$ cat src/rtl/pipe_stage_reg.sv
// Elastic inter-stage pipeline register: valid/ready handshake with a 2-entry skid buffer,
// synchronous flush to bubbles, and a saturating count of flushed beats.
module pipe_stage_reg #(
    parameter int CTRL_W = 6,
    parameter int DATA_W = 101,
    parameter int CNT_W  = 8
) (
    input  logic              clk_i,
    input  logic              rst_n,
    input  logic              valid_i,
    input  logic [CTRL_W-1:0] ctrl_i,
    input  logic [DATA_W-1:0] data_i,
    output logic              ready_o,
    output logic              valid_o,
    output logic [CTRL_W-1:0] ctrl_o,
    output logic [DATA_W-1:0] data_o,
    input  logic              ready_i,
    input  logic              flush_i,
    output logic [CNT_W-1:0]  flush_cnt_o
);

    // Encoding doubles as occupancy (0/1/2 held beats).
    typedef enum logic [1:0] {
        S_EMPTY = 2'd0,
        S_FULL  = 2'd1,
        S_SKID  = 2'd2
    } state_t;

    localparam logic [CNT_W+1:0] CNT_MAX = {2'b00, {CNT_W{1'b1}}};

    state_t              r_state;
    logic [CTRL_W-1:0]   r_main_ctrl;
    logic [DATA_W-1:0]   r_main_data;
    logic [CTRL_W-1:0]   r_skid_ctrl;
    logic [DATA_W-1:0]   r_skid_data;
    logic [CNT_W-1:0]    r_flush_cnt;

    logic                w_in_xfer;
    logic                w_out_xfer;
    logic [1:0]          w_occ;
    logic [CNT_W+1:0]    w_sum;

    function automatic logic [CNT_W-1:0] sat_cnt(input logic [CNT_W+1:0] sum);
        if (sum > CNT_MAX) begin
            return {CNT_W{1'b1}};
        end
        return sum[CNT_W-1:0];
    endfunction

    assign ready_o     = (r_state != S_SKID);
    assign valid_o     = (r_state != S_EMPTY);
    assign ctrl_o      = r_main_ctrl;
    assign data_o      = r_main_data;
    assign flush_cnt_o = r_flush_cnt;

    assign w_in_xfer  = valid_i & ready_o;
    assign w_out_xfer = valid_o & ready_i;
    assign w_occ      = r_state;

    // Occupancy never falls below the out-transfer, so the sum cannot underflow.
    assign w_sum = {2'b00, r_flush_cnt}
                 + {{CNT_W{1'b0}}, w_occ}
                 - {{(CNT_W+1){1'b0}}, w_out_xfer}
                 + {{(CNT_W+1){1'b0}}, w_in_xfer};

    always_ff @(posedge clk_i or negedge rst_n) begin
        if (!rst_n) begin
            r_state     <= S_EMPTY;
            r_main_ctrl <= '0;
            r_main_data <= '0;
            r_skid_ctrl <= '0;
            r_skid_data <= '0;
            r_flush_cnt <= '0;
        end else if (flush_i) begin
            r_state     <= S_EMPTY;
            r_main_ctrl <= '0;
            r_skid_ctrl <= '0;
            r_flush_cnt <= sat_cnt(w_sum);
        end else begin
            case (r_state)
                S_EMPTY: begin
                    if (w_in_xfer) begin
                        r_main_ctrl <= ctrl_i;
                        r_main_data <= data_i;
                        r_state     <= S_FULL;
                    end
                end
                S_FULL: begin
                    if (w_in_xfer && w_out_xfer) begin
                        r_main_ctrl <= ctrl_i;
                        r_main_data <= data_i;
                    end else if (w_in_xfer) begin
                        r_skid_ctrl <= ctrl_i;
                        r_skid_data <= data_i;
                        r_state     <= S_SKID;
                    end else if (w_out_xfer) begin
                        r_main_ctrl <= '0;
                        r_state     <= S_EMPTY;
                    end
                end
                S_SKID: begin
                    if (w_out_xfer) begin
                        r_main_ctrl <= r_skid_ctrl;
                        r_main_data <= r_skid_data;
                        r_skid_ctrl <= '0;
                        r_state     <= S_FULL;
                    end
                end
                default: begin
                    r_state <= S_EMPTY;
                end
            endcase
        end
    end

endmodule

$ cat config.mk
export PLATFORM = asap7
export DESIGN_NAME = pipe_stage_reg
export DESIGN_NICKNAME = d
export VERILOG_FILES = /design/src/rtl/pipe_stage_reg.sv
export SDC_FILE = /design/constraint.sdc
export NUM_CORES = 1
export LEC_CHECK = 0
export BUFFER_PORTS_ARGS = -buffer_cell BUFx2_ASAP7_75t_R
export CORE_UTILIZATION = 51
export CORNER = TC
export CTS_CLUSTER_SIZE = 28
export DETAILED_ROUTE_END_ITERATION = 8
export GPL_ROUTABILITY_DRIVEN = 0
export PLACE_DENSITY = 0.81
export SYNTH_ARGS = -nofsm -noshare
export SYNTH_HDL_FRONTEND = slang
export SYNTH_SLANG_ARGS = --single-unit
$ cat constraint.sdc
# times in ps, capacitances in fF
create_clock -name clk_i -period 400 [get_ports clk_i]
set_input_delay 60 -clock clk_i [delete_from_list [all_inputs] [get_ports clk_i]]
set_output_delay 60 -clock clk_i [all_outputs]
set_load 5 [all_outputs]
Yosys cells after proc, flatten, opt, wreduce, memory -nomap -nowiden
Cells that the tools add are included.

Word-level logic and storage cells: 63. Flip-flop bits (word level): 224. Output and inout port bits: 117. Input port bits: 112.

Add/sub/neg operators: 3. Mux-type cells: 25. Magnitude comparators: 1. Reductions and logical operators: 11. Bitwise logic cells: 4. Eq/ne operators: 13.

Operators by type and width (number): 101-bit two-way mux (3); 101-bit case mux with 3 select lines (1); 6-bit two-way mux (8); 6-bit case mux with 3 select lines (1); 8-bit two-way mux (2); 2-bit two-way mux (6); 3-bit != test (second input constant) (4); 4-bit != test (second input constant) (3); 6-bit case mux with 2 select lines (1); 4-bit AND reduction (3); 10-bit by 1-bit adder with 10-bit output (1); 10-bit by 8-bit > comparator with 1-bit output (second input constant) (1); 5-bit AND reduction (2); 9-bit by 1-bit subtractor with 10-bit output (1); 8-bit by 2-bit adder with 9-bit output (1); 2-bit != test (second input constant) (4); 2-bit case mux with 3 select lines (1); 3-bit nonzero test (2); 4-bit nonzero test (1); 1-bit AND (2); 2-bit by 1-bit equality test with 1-bit output (second input constant) (1); 2-bit equality test (second input constant) (1); 2-bit zero test (1); 1-bit two-way mux (2); other kinds (3) (4).

Longest topological paths before layout
Gate-level depths: netlist of the first run.

Word-level depth: 8. Gate-level depth with buffers: 13. Depth with buffers taken out: 11.

Worst setup path before layout of the first run
OpenSTA, ideal clock, no wires.

Path type: reg2reg. Start: register r_state[1]. End: register r_flush_cnt[7] (netlist: flush_cnt_o[7]). Path slack: -1.0 ps. Clock period less this slack: 401.0 ps. Stages on the path, launching flop included: 14. Arrival: 382.0 ps. Path through: DFFASRHQNx1 > BUFx6f > INVx3 > AND3x1 > BUFx3 > INVx1 > OA21x2 > FAx1 > INVx1 > FAx1 > AND3x1 > AO21x1 > OR5x1 > OA21x2.

Longest elaborated chain between the ends: 8.

RTL lines: start: declaration (RTL line 31) `state_t r_state;`; start signal: assignment (RTL line 68) `r_state <= S_EMPTY;`; start signal: assignment (RTL line 75) `r_state <= S_EMPTY;`; start signal: assignment (RTL line 85) `r_state <= S_FULL;`; parallel branches: the longest is 3 deep, another holds 9-bit by 1-bit subtractor with 10-bit output; 10-bit by 1-bit adder with 10-bit output * (RTL line 64) `+ {{(CNT_W+1){1'b0}}, w_in_xfer};`; 10-bit by 8-bit > comparator with 1-bit output (RTL line 44) `if (sum > CNT_MAX) begin`; 1-bit two-way mux (RTL line 44); 1-bit two-way mux (RTL line 74) `end else if (flush_i) begin`; 8-bit two-way mux * (RTL line 47) `return sum[CNT_W-1:0];`; end signal: assignment (RTL line 78) `r_flush_cnt <= sat_cnt(w_sum);`; end: declaration (RTL line 36) `logic [CNT_W-1:0] r_flush_cnt;`.

Every way passes the cells marked *. The select of a mux whose other input is x is not followed. A chain may end at the register's enable or synchronous reset.

Worst setup path in the final report of the first run
Start: register r_state[0]. End: output ready_o.

Longest elaborated chain between the ends: 1.

RTL lines: 2-bit != test (RTL line 50) `assign ready_o = (r_state != S_SKID);`; end: declaration (RTL line 13) `output logic ready_o,`.

Every way passes these cells.

==> results of run 1 <==
## report_power, final
group          switching [mW]  internal (mW)
registers               0.145          0.807
clock network           0.227          0.286
logic                   0.372          0.337
## through the flow
| stage | setup slack, ps | instances |
|---|---|---|
| 6_report | 20.7 | 1925 |
| 5_1_grt | 7.55 | 1925 |
| 4_1_cts | 19.7 | 1902 |
| 3_5_place_dp | 30.4 | 1668 |
| 3_3_place_gp | 35.1 | 1668 |
| 2_1_floorplan | 6.03 | 1365 |
## layout make-up
| cell class | instances | area, sq um | share of cell area, % |
|---|---|---|---|
| Clock inverter | 2 | 0.146 | 0.0689 |
| Tie cell | 224 | 9.80 | 4.63 |
| Inverter | 130 | 5.76 | 2.72 |
| Multi-Input combinational cell | 708 | 65.6 | 31.0 |
| Timing Repair Buffer | 461 | 35.3 | 16.7 |
| Tap cell | 132 | 3.85 | 1.82 |
| Sequential cell | 224 | 84.9 | 40.1 |
| Clock buffer | 44 | 6.21 | 2.94 |
## worst reg2reg max path: stages, from the launching register on
cell and delay, ps:
DFFASRHQNx1 69, INVx3 19, AND3x1 31, INVx1 10, OA21x2 19, FAx1 20, INVx1 24, FAx1 32
BUFx3 30, NAND2x1 20, OA211x2 40, AOI211x1 15, AND2x2 21
## path summary, 6_finish.rpt
kind,endpoint,slack [ps],depth (start not counted)
min in group asynchronous,data_o[58]$_DFFE_PN0P_,7,3
max,ready_o,21,4
min,r_skid_data[55]$_DFFE_PN0P_,5,3
max in group asynchronous,data_o[85]$_DFFE_PN0P_,285,4
max reg2reg,flush_cnt_o[4]$_DFFE_PN0P_,31,12
min reg2reg,r_skid_ctrl[5]$_DFFE_PN0P_,56,1
## cells in the mapped netlist, drive strengths merged, types with 3 or more instances
| cell type | number |
|---|---|
| OR3 | 12 |
| AND3 | 5 |
| BUF | 79 |
| OAI21 | 10 |
| OAI22 | 7 |
| OA22 | 3 |
| OA21 | 110 |
| INV | 130 |
| DFFASRHQN | 224 |
| OR4 | 9 |
| AND2 | 6 |
| AOI21 | 3 |
| NAND2 | 107 |
| NOR2 | 208 |
| AO21 | 212 |
## routing by layer
layer / global-route usage [%] / up-vias / wire (microns)
M1: - / 4685 / -
M2: 24.7 / 6688 / 1190
M3: 21.7 / 894 / 1770
M4: 2.75 / 163 / 453
M5: 2.40 / 0 / 135
M6: 0 / 0 / 0
M7: 0 / - / 0
## kinds of logic after synthesis
group | after synthesis | share of synthesized area [%]
compound gates | 351 | 20.6
simple gates | 353 | 19.1
flops | 224 | 52.0
other cells | 1 | 0.0268
fa+ha+maj | 3 | 0.330
xor+xnor | 1 | 0.0981
buf+inv | 209 | 7.91
## placed cells by master, fill, tap and decap left out, drive strengths merged, types with 2 or more instances in the layout
cell type / count
NOR2: 208
AOI21: 3
AND2: 6
AO21: 212
OA211: 2
NAND2: 107
OR4: 9
OAI22: 7
TIEHI: 224
OR2: 2
OA22: 3
DFFASRHQN: 224
INV: 132
AND4: 2
OA21: 110
BUF: 505
OAI21: 10
AND3: 5
FA: 2
OR3: 12
AOI211: 2
## registers in the layout, indices dropped and copies added (netlist names)
register / flops
ctrl_o: 6
r_state: 2
r_skid_data: 101
data_o: 101
flush_cnt_o: 8
r_skid_ctrl: 6
## repair_timing
| action | CTS | global route |
|---|---|---|
| setup endpoints to repair | 0 | 0 |
| hold endpoints to repair | 202 | 23 |
| gates resized for setup | 0 | 0 |
| hold buffers | 188 | 23 |
==> out/results.txt, run 1 <==
Clock-pin slew on the worst setup and hold paths - 16 ps
Pwr/cell area - 10300 nW/um^2
Core area - 319 sq um
MaxCap Viol Count - 0
Detail Route Antenna Nets - 0
Number of CTS-inserted buffers - 27
Largest delay contributor family on the critical path - buffers and inverters
H-tree depth - 1
Critical path required time - 340 ps
Chip width - 19.9 microns
WP data arrival - 319 ps
CP max stage cell - DFFASRHQNx1
Hold WS - 5.19 ps
Crit Path Max Fanout - 21
DR DRC count - 0
Crit end category - output port
First-pass GRT wire length - 5570 microns
Unique masters post-synth - 34
Syn Area/Cell - 0.143 sq um
DR pass1 iterations - 4
Setup bufs post-CTS - 0
Post-Synthesis Cell Area - 163 sq um
Routed vias - 12400
N_diodes - 0
WP buf/inv - 3
DP Area - 190 sq um
WL per Instance - 1.84 microns
Grt total ovfl - 0
Cell taking the most area after synthesis - DFFASRHQNx1
Max clock buf depth - 3
Die Height - 19.9 microns
Post-synth ARST share - 100%
Routed WL - 3540 microns
Slowest stage delay, CP - 62 ps
Crit path cell chain - BUFx3, AND2x2, INVx4, BUFx2
Full die area - 396 sq um
Peak VDD IR - 2660 uV
RSZ-0062 raised after global routing - no
Max_slew headroom - 17.4%
TritonCTS clock tree - done
Post-synthesis cell count - 1142
Layout fillers - 1463
Startpoint Class - flip-flop
I/O pin cnt - 229
Hold Path Class - input pin to flip-flop
Top_reg_cell synth - DFFASRHQNx1
FF-to-FF Start - r_state[1]$_DFFE_PN0P_
Port bufs - 228
Final Critical Period - 379 ps
Setup TNS - 0 ps
Max-slew violations - 0
Sequential fraction of the synthesis area - 52.0%
Final Hold Viols - 0
Layout cell share with drive strength beyond 1 - 35.5%
Row Count - 66
Power Total - 2.17 mW
Most area-consuming cells after synthesis - DFFASRHQNx1 52%, AO21x1 11%, NOR2x1 11%, OA21x2 6.9%, NAND2x1 5.7%
Drt via density - 6.46
HPWL after detailed placement - 2220 microns
NumNets Final - 1890
Vias in the first global route - 11600
Starting DRT DRC Count - 321
GRT Util Overall - 10.5%
Worst slew pin tran - 264 ps
CP Class - flip-flop to output port
Leak - 141 nW
Critical path origin - r_state[0]$_DFFE_PN0P_
Final core area utilization - 66.4%
Worst-Skew Late Latency - 99 ps
Starting density of the core - 51.3%
Fin crit share - 94.8%
Maximum clock rate - 2.64 GHz
Status - complete, no violations
Yosys warning count - 1
# clock sinks - 224
Post-synth top area share - 52.0%
Synthesis-to-layout area growth - 29.4%
Setup violators final - 0
Root Buffer Master - BUFx4
Largest net degree at the start of global routing - 108
Setup Skew - 7.84 ps
#FFs+latches synth - 224
Min-Delay Startpoint - data_i[55]
Design Area, Final - 212 sq um
Power figures use the tool's default switching activity.
==> inputs of run 2 (changes only) <==
--- a/config.mk
+++ b/config.mk
@@ -6,7 +6,9 @@
 export NUM_CORES = 1
 export LEC_CHECK = 0
 export BUFFER_PORTS_ARGS = -buffer_cell BUFx2_ASAP7_75t_R
-export CORE_UTILIZATION = 51
+export CELL_PAD_IN_SITES_DETAIL_PLACEMENT = 1
+export CELL_PAD_IN_SITES_GLOBAL_PLACEMENT = 1
+export CORE_UTILIZATION = 41
 export CORNER = TC
 export CTS_CLUSTER_SIZE = 28
 export DETAILED_ROUTE_END_ITERATION = 8
==> out/results.txt, run 2 (synthesized netlist as in run 1, its figures left out) <==
Critical path required time - 482 ps (+142 ps)
Worst-Skew Late Latency - 101 ps (about the same)
Starting DRT DRC Count - 210 (-35%)
Max clock buf depth - 3 (unchanged)
Starting density of the core - 41.6% (-9.7 points)
Root Buffer Master - BUFx4
Layout cell share with drive strength beyond 1 - 36.4% (+0.92 points)
Clock-pin slew on the worst setup and hold paths - 15 ps (about the same)
Chip width - 22.0 microns (+10%)
Synthesis-to-layout area growth - 31.6%
RSZ-0062 raised after global routing - no
Port bufs - 228 (unchanged)
Fin crit share - 95.1% (+0.25 points)
Hold WS - 11.1 ps (+5.90 ps)
Startpoint Class - flip-flop
Leak - 146 nW (+3.4%)
DR DRC count - 0 (unchanged)
N_diodes - 0 (unchanged)
Grt total ovfl - 0 (unchanged)
M2 WL - 1440 microns (+22%)
Routed wl M4 - 384 microns (-15%)
Crit end category - flip-flop
Drt via density - 6.48 (+0.35%)
I/O pin cnt - 229 (unchanged)
Max-slew violations - 0 (unchanged)
Max_slew headroom - 26.7% (+9.3 points)
H-tree depth - 1 (unchanged)
Pwr/cell area - 10500 nW/um^2 (+2.6%)
Top Layer Used - M5
CP Class - flip-flop to flip-flop
HPWL after detailed placement - 2590 microns (+16%)
Hold Path Class - input pin to flip-flop
Row Count - 73 (+11%)
First-pass GRT wire length - 6600 microns (+18%)
Multi-input logic area - 65.6 sq um (about the same)
# clock sinks - 224 (unchanged)
TritonCTS clock tree - done
Status - complete, no violations
Commonest cells after routing, fill and taps aside - 450 x BUFx2, 224 x DFFASRHQNx1, 224 x TIEHIx1
Core area - 393 sq um (+23%)
Final Critical Period - 380 ps (+1.01 ps)
DR pass1 iterations - 4 (unchanged)
Detail Route Antenna Nets - 0 (unchanged)
Setup TNS - 0 ps (unchanged)
Layout fillers - 2815 (+92%)
Commonest non-fill, non-tap cell in the layout - BUFx2
Vias in the first global route - 12700 (+9.0%)
Peak VDD IR - 3320 uV (+25%)
Crit Path Max Fanout - 6 (-71%)
Final core area utilization - 54.7% (-12 points)
GRT Util Overall - 10.4% (-0.12 points)
Setup violators final - 0 (unchanged)
Seq. cell area - 84.9 sq um (unchanged)
Maximum clock rate - 2.63 GHz (-0.27%)
WP data arrival - 463 ps (+143 ps)
NumNets Final - 1913 (+1.2%)
MaxCap Viol Count - 0 (unchanged)
Wire length on M3 - 2160 microns (+22%)
Die Height - 22.0 microns (+10%)
Routed vias - 12700 (+2.4%)
Routed WL - 4120 microns (+16%)
Largest net degree at the start of global routing - 66 (-39%)
Worst slew pin tran - 235 ps (-29.9 ps)
WL per Instance - 2.10 microns (+14%)
Full die area - 482 sq um (+22%)
Setup Skew - 8.02 ps (+0.184 ps)
Final Hold Viols - 0 (unchanged)
Number of CTS-inserted buffers - 29 (+7.4%)
==> run 2: changes by cell type in the layout (fill, tap and decap cells not counted), sizes merged <==
cell and delta:
CKINVDC +1, INV -3, BUF +28
==> run 2: worst paths after layout <==
kind,startpoint,to,slack (ps),cells past startpoint
min in group asynchronous,rst_n,data_o[2]$_DFFE_PN0P_,22,4
setup / recovery,r_state[1]$_DFFE_PN0P_,flush_cnt_o[7]$_DFFE_PN0P_,20,12
hold / removal,ctrl_i[0],r_skid_ctrl[0]$_DFFE_PN0P_,11,5
hold reg to reg,r_skid_ctrl[0]$_DFFE_PN0P_,r_skid_ctrl[0]$_DFFE_PN0P_,56,1
max in group asynchronous,rst_n,r_skid_data[36]$_DFFE_PN0P_,236,5
setup reg to reg,r_state[1]$_DFFE_PN0P_,flush_cnt_o[7]$_DFFE_PN0P_,20,12
==> run 2: layout make-up <==
type | instances | share of cell area, %
multi-input cells | 708 | 30.5
flip-flops and latches | 224 | 39.5
tie cells | 224 | 4.56
repair buffers | 482 | 17.1
inverters | 130 | 2.79
well taps | 146 | 1.98
clock buffers | 51 | 3.57
==> run 2: repair_timing <==
action	in CTS	in global routing
endpoints found under the setup margin	1	2
setup buffers	0	1
pin swaps	0	1
hold endpoints to repair	248	1
hold buffers	211	1
gates resized for setup	2	2
==> run 2: per-layer routing <==
layer	global-route usage, %	up-vias
M2	22.7	7038
M5	2.23	0
M3	23.0	788
M7	0	-
M4	2.31	173
M1	-	4734
M6	0	0
==> run 2: report_power, final <==
group | switching (mW) | internal (mW) | leakage, nW
combinational | 0.381 | 0.338 | 95.3
sequential | 0.146 | 0.807 | 40.5
clock | 0.239 | 0.356 | 10.1
==> run 2: stage by stage <==
step / cells / power, mW / instance area [sq um] / worst slack [ps]
after floorplan: 1365 / 1.47 / 173 / 6.03
after global placement: 1701 / 1.62 / 192 / 23.9
after detailed placement: 1701 / 1.64 / 192 / 19.4
after CTS: 1963 / 2.26 / 215 / 3.65
after global routing: 1965 / 2.34 / 215 / 9.64
final: 1965 / 2.27 / 215 / 19.7
==> run 2: worst max-delay path: stages, from the launching register on <==
cell         delay (ps)
DFFASRHQNx1          71
INVx3                21
AND3x1               31
INVx1                 9
OA21x2               19
FAx1                 22
INVx1                24
FAx1                 25
BUFx3                29
AND3x1               31
AO21x2               30
OR5x1                26
OA21x2               21
==> inputs of run 3 (changes only) <==
--- a/config.mk
+++ b/config.mk
@@ -6,14 +6,16 @@
 export NUM_CORES = 1
 export LEC_CHECK = 0
 export BUFFER_PORTS_ARGS = -buffer_cell BUFx2_ASAP7_75t_R
+export CAP_MARGIN = 20
 export CELL_PAD_IN_SITES_DETAIL_PLACEMENT = 1
 export CELL_PAD_IN_SITES_GLOBAL_PLACEMENT = 1
-export CORE_UTILIZATION = 41
+export CORE_UTILIZATION = 42
 export CORNER = TC
+export CTS_BUF_LIST = BUFx4_ASAP7_75t_R
 export CTS_CLUSTER_SIZE = 28
 export DETAILED_ROUTE_END_ITERATION = 8
 export GPL_ROUTABILITY_DRIVEN = 0
-export PLACE_DENSITY = 0.81
+export PLACE_DENSITY = 0.83
 export SYNTH_ARGS = -nofsm -noshare
 export SYNTH_HDL_FRONTEND = slang
 export SYNTH_SLANG_ARGS = --single-unit
==> out/results.txt, run 3 (synthesized netlist as in run 1, its figures left out) <==
Seq. cell area - 84.9 sq um (unchanged)
NumNets Final - 1919 (+0.31%)
Synthesis-to-layout area growth - 31.0%
Final Hold Viols - 0 (unchanged)
Core area - 382 sq um (-2.7%)
First-pass GRT wire length - 6570 microns (-0.55%)
Fin crit share - 97.8% (+2.7 points)
Detail Route Antenna Nets - 0 (unchanged)
Endpoint, Worst Hold - r_skid_data[70]$_DFFE_PN0P_
Hold Path Class - input pin to flip-flop
Final Critical Period - 391 ps (+10.9 ps)
Row Count - 72 (-1.4%)
Number of CTS-inserted buffers - 42 (+45%)
Comb pwr share - 32.6% (+0.9 points)
Crit end category - flip-flop
CP Class - flip-flop to flip-flop
Worst slew pin tran - 281 ps (+46.9 ps)
GRT Util Overall - 10.5% (+0.11 points)
Setup Skew - 5.75 ps (-2.27 ps)
Max clock buf depth - 3 (unchanged)
Vias in the first global route - 12700 (-0.063%)
FF-to-FF Start - r_state[1]$_DFFE_PN0P_
Drt via density - 6.47 (-0.11%)
Max-slew violations - 0 (unchanged)
Min-Delay Startpoint - data_i[70]
Setup violators final - 0 (unchanged)
Final setup margin - 8.83 ps (-10.9 ps)
WP depth - 7 (-5)
I/O pin cnt - 229 (unchanged)
# clock sinks - 224 (unchanged)
Worst r2r path cells - 7 (-5)
Port bufs - 228 (unchanged)
Die Height - 21.7 microns (-1.1%)
Largest net degree at the start of global routing - 108 (+64%)
Int Power - 1.44 mW (-4.1%)
Max_slew headroom - 12.0% (-15 points)
DR pass1 iterations - 4 (unchanged)
H-tree depth - 2 (+1)
Largest delay contributor family on the critical path - buffers and inverters
Clock-pin slew on the worst setup and hold paths - 19 ps (+4 ps)
Layout cell share with drive strength beyond 1 - 36.9% (+0.49 points)
Worst hold stages - 3 (-2)
WP buf/inv - 3 (-1)
Pwr/cell area - 10400 nW/um^2 (-1.8%)
DP Worst Slack - 26.4 ps (+7.03 ps)
Commonest cells after routing, fill and taps aside - 439 x BUFx2, 224 x DFFASRHQNx1, 224 x TIEHIx1
MaxCap Viol Count - 0 (unchanged)
Power share of the clock group - 24.5% (-1.7 points)
Setup TNS - 0 ps (unchanged)
Commonest non-fill, non-tap cell in the layout - BUFx2
WP data arrival - 466 ps (+3 ps)
Root Buffer Master - BUFx4
TritonCTS clock tree - done
Startpoint Class - flip-flop
N_diodes - 0 (unchanged)
Crit path cell chain - INVx3, AND3x1, BUFx3, OAI21x1, BUFx24, NAND2x1, OA21x2
Status - complete, no violations
Routed vias - 12800 (+0.50%)
Peak VDD IR - 2580 uV (-22%)
Grt total ovfl - 0 (unchanged)
Worst-Skew Late Latency - 96 ps (-5 ps)
Starting density of the core - 42.8% (+1.2 points)
Routed WL - 4240 microns (+2.8%)
Reg-to-reg slack, setup - 9 ps (-11 ps)
Chip width - 21.7 microns (-1.1%)
DR DRC count - 0 (unchanged)
NetSw - 0.777 mW (+1.5%)
RSZ-0062 raised after global routing - no
WL per Instance - 2.14 microns (+2.2%)
Crit Path Max Fanout - 88 (+82)
CP max stage cell - DFFASRHQNx1
Seq pwr share - 42.9% (+0.8 points)
HPWL after detailed placement - 2510 microns (-3.1%)
Maximum clock rate - 2.56 GHz (-2.8%)
Layout fillers - 2839 (+0.85%)
Slowest stage delay, CP - 69 ps (-2 ps)
Sw Ratio - 35.1% (+1.3 points)
Multi-input logic area - 65.6 sq um (unchanged)
FF-to-FF End - data_o[75]$_DFFE_PN0P_
Full die area - 472 sq um (-2.2%)
Critical path required time - 475 ps (-8 ps)
Starting DRT DRC Count - 220 (+4.8%)
Leak - 144 nW (-1.5%)
-- run 3: cell count changes in the layout (fill, tap and decap cells not counted), sizes merged --
| cell | before | now |
|---|---|---|
| INV | 129 | 137 |
| BUF | 533 | 540 |
| CKINVDC | 1 | 0 |
-- run 3: power by group through the flow --
stage	Clock [mW]	Sequential, mW	Combinational [mW]
2_1_floorplan	0	0.937	0.536
3_3_place_gp	0	0.958	0.666
3_5_place_dp	0	0.962	0.675
4_1_cts	0.547	0.950	0.712
5_1_grt	0.578	0.961	0.755
6_report	0.543	0.952	0.722
-- run 3: how the worst max path moves through the flow --
| stage | start | end | slack, ps |
|---|---|---|---|
| after floorplan | r_state[1]$_DFFE_PN0P_ | flush_cnt_o[7]$_DFFE_PN0P_ | 6 |
| after global placement | ready_i | flush_cnt_o[4]$_DFFE_PN0P_ | 34 |
| after detailed placement | ready_i | flush_cnt_o[4]$_DFFE_PN0P_ | 26 |
| after CTS | r_state[0]$_DFFE_PN0P_ | ready_o | 0.1 |
| after global routing | r_state[1]$_DFFE_PN0P_ | data_o[76]$_DFFE_PN0P_ | 4 |
| final | r_state[1]$_DFFE_PN0P_ | data_o[75]$_DFFE_PN0P_ | 9 |
-- run 3: layout make-up --
type	instances	area share, %
repair inverters	1	0.0409
clock inverters	6	0.170
inverters	130	2.70
flip-flops and latches	224	39.7
clock buffers	66	3.15
multi-input cells	708	30.7
tie cells	224	4.58
well taps	144	1.96
repair buffers	474	17.1
-- run 3: what timing repair did --
| item | CTS | global route |
|---|---|---|
| endpoints found under the setup margin | 1 | 1 |
| resized for setup | 1 | 2 |
| setup buffers | 0 | 0 |
| hold endpoints to repair | 181 | 44 |
| hold buffers | 201 | 11 |
| cloned | 0 | 1 |
-- run 3: tightest hold or removal path, cell delays in order --
cell	delay [ps]
BUFx2	15
BUFx2	21
AO21x1	22
-- run 3: metal layers --
layer  share of wire [%]  up-vias  global-route usage, %  wire length, microns
M5                   3.8        2                   3.11                   160
M3                    53      793                   22.3                  2230
M6                     0        0                      0                     0
M1                     -     4754                      -                     -
M4                   9.5      189                   2.99                   401
M2                    34     7059                   22.7                  1450
M7                     0        -                      0                     0
-- run 3: metrics by stage --
stage	cells	total power [mW]	util, %	cell area [sq um]	hold WS [ps]
5_1_grt	1977	2.29	56.0	214	0.458
3_5_place_dp	1691	1.64	50.0	191	57.1
4_1_cts	1964	2.21	55.7	213	0.0916
2_1_floorplan	1365	1.47	-	173	38.8
6_report	1977	2.22	56.0	214	8.86
3_3_place_gp	1691	1.62	50.0	191	55.7
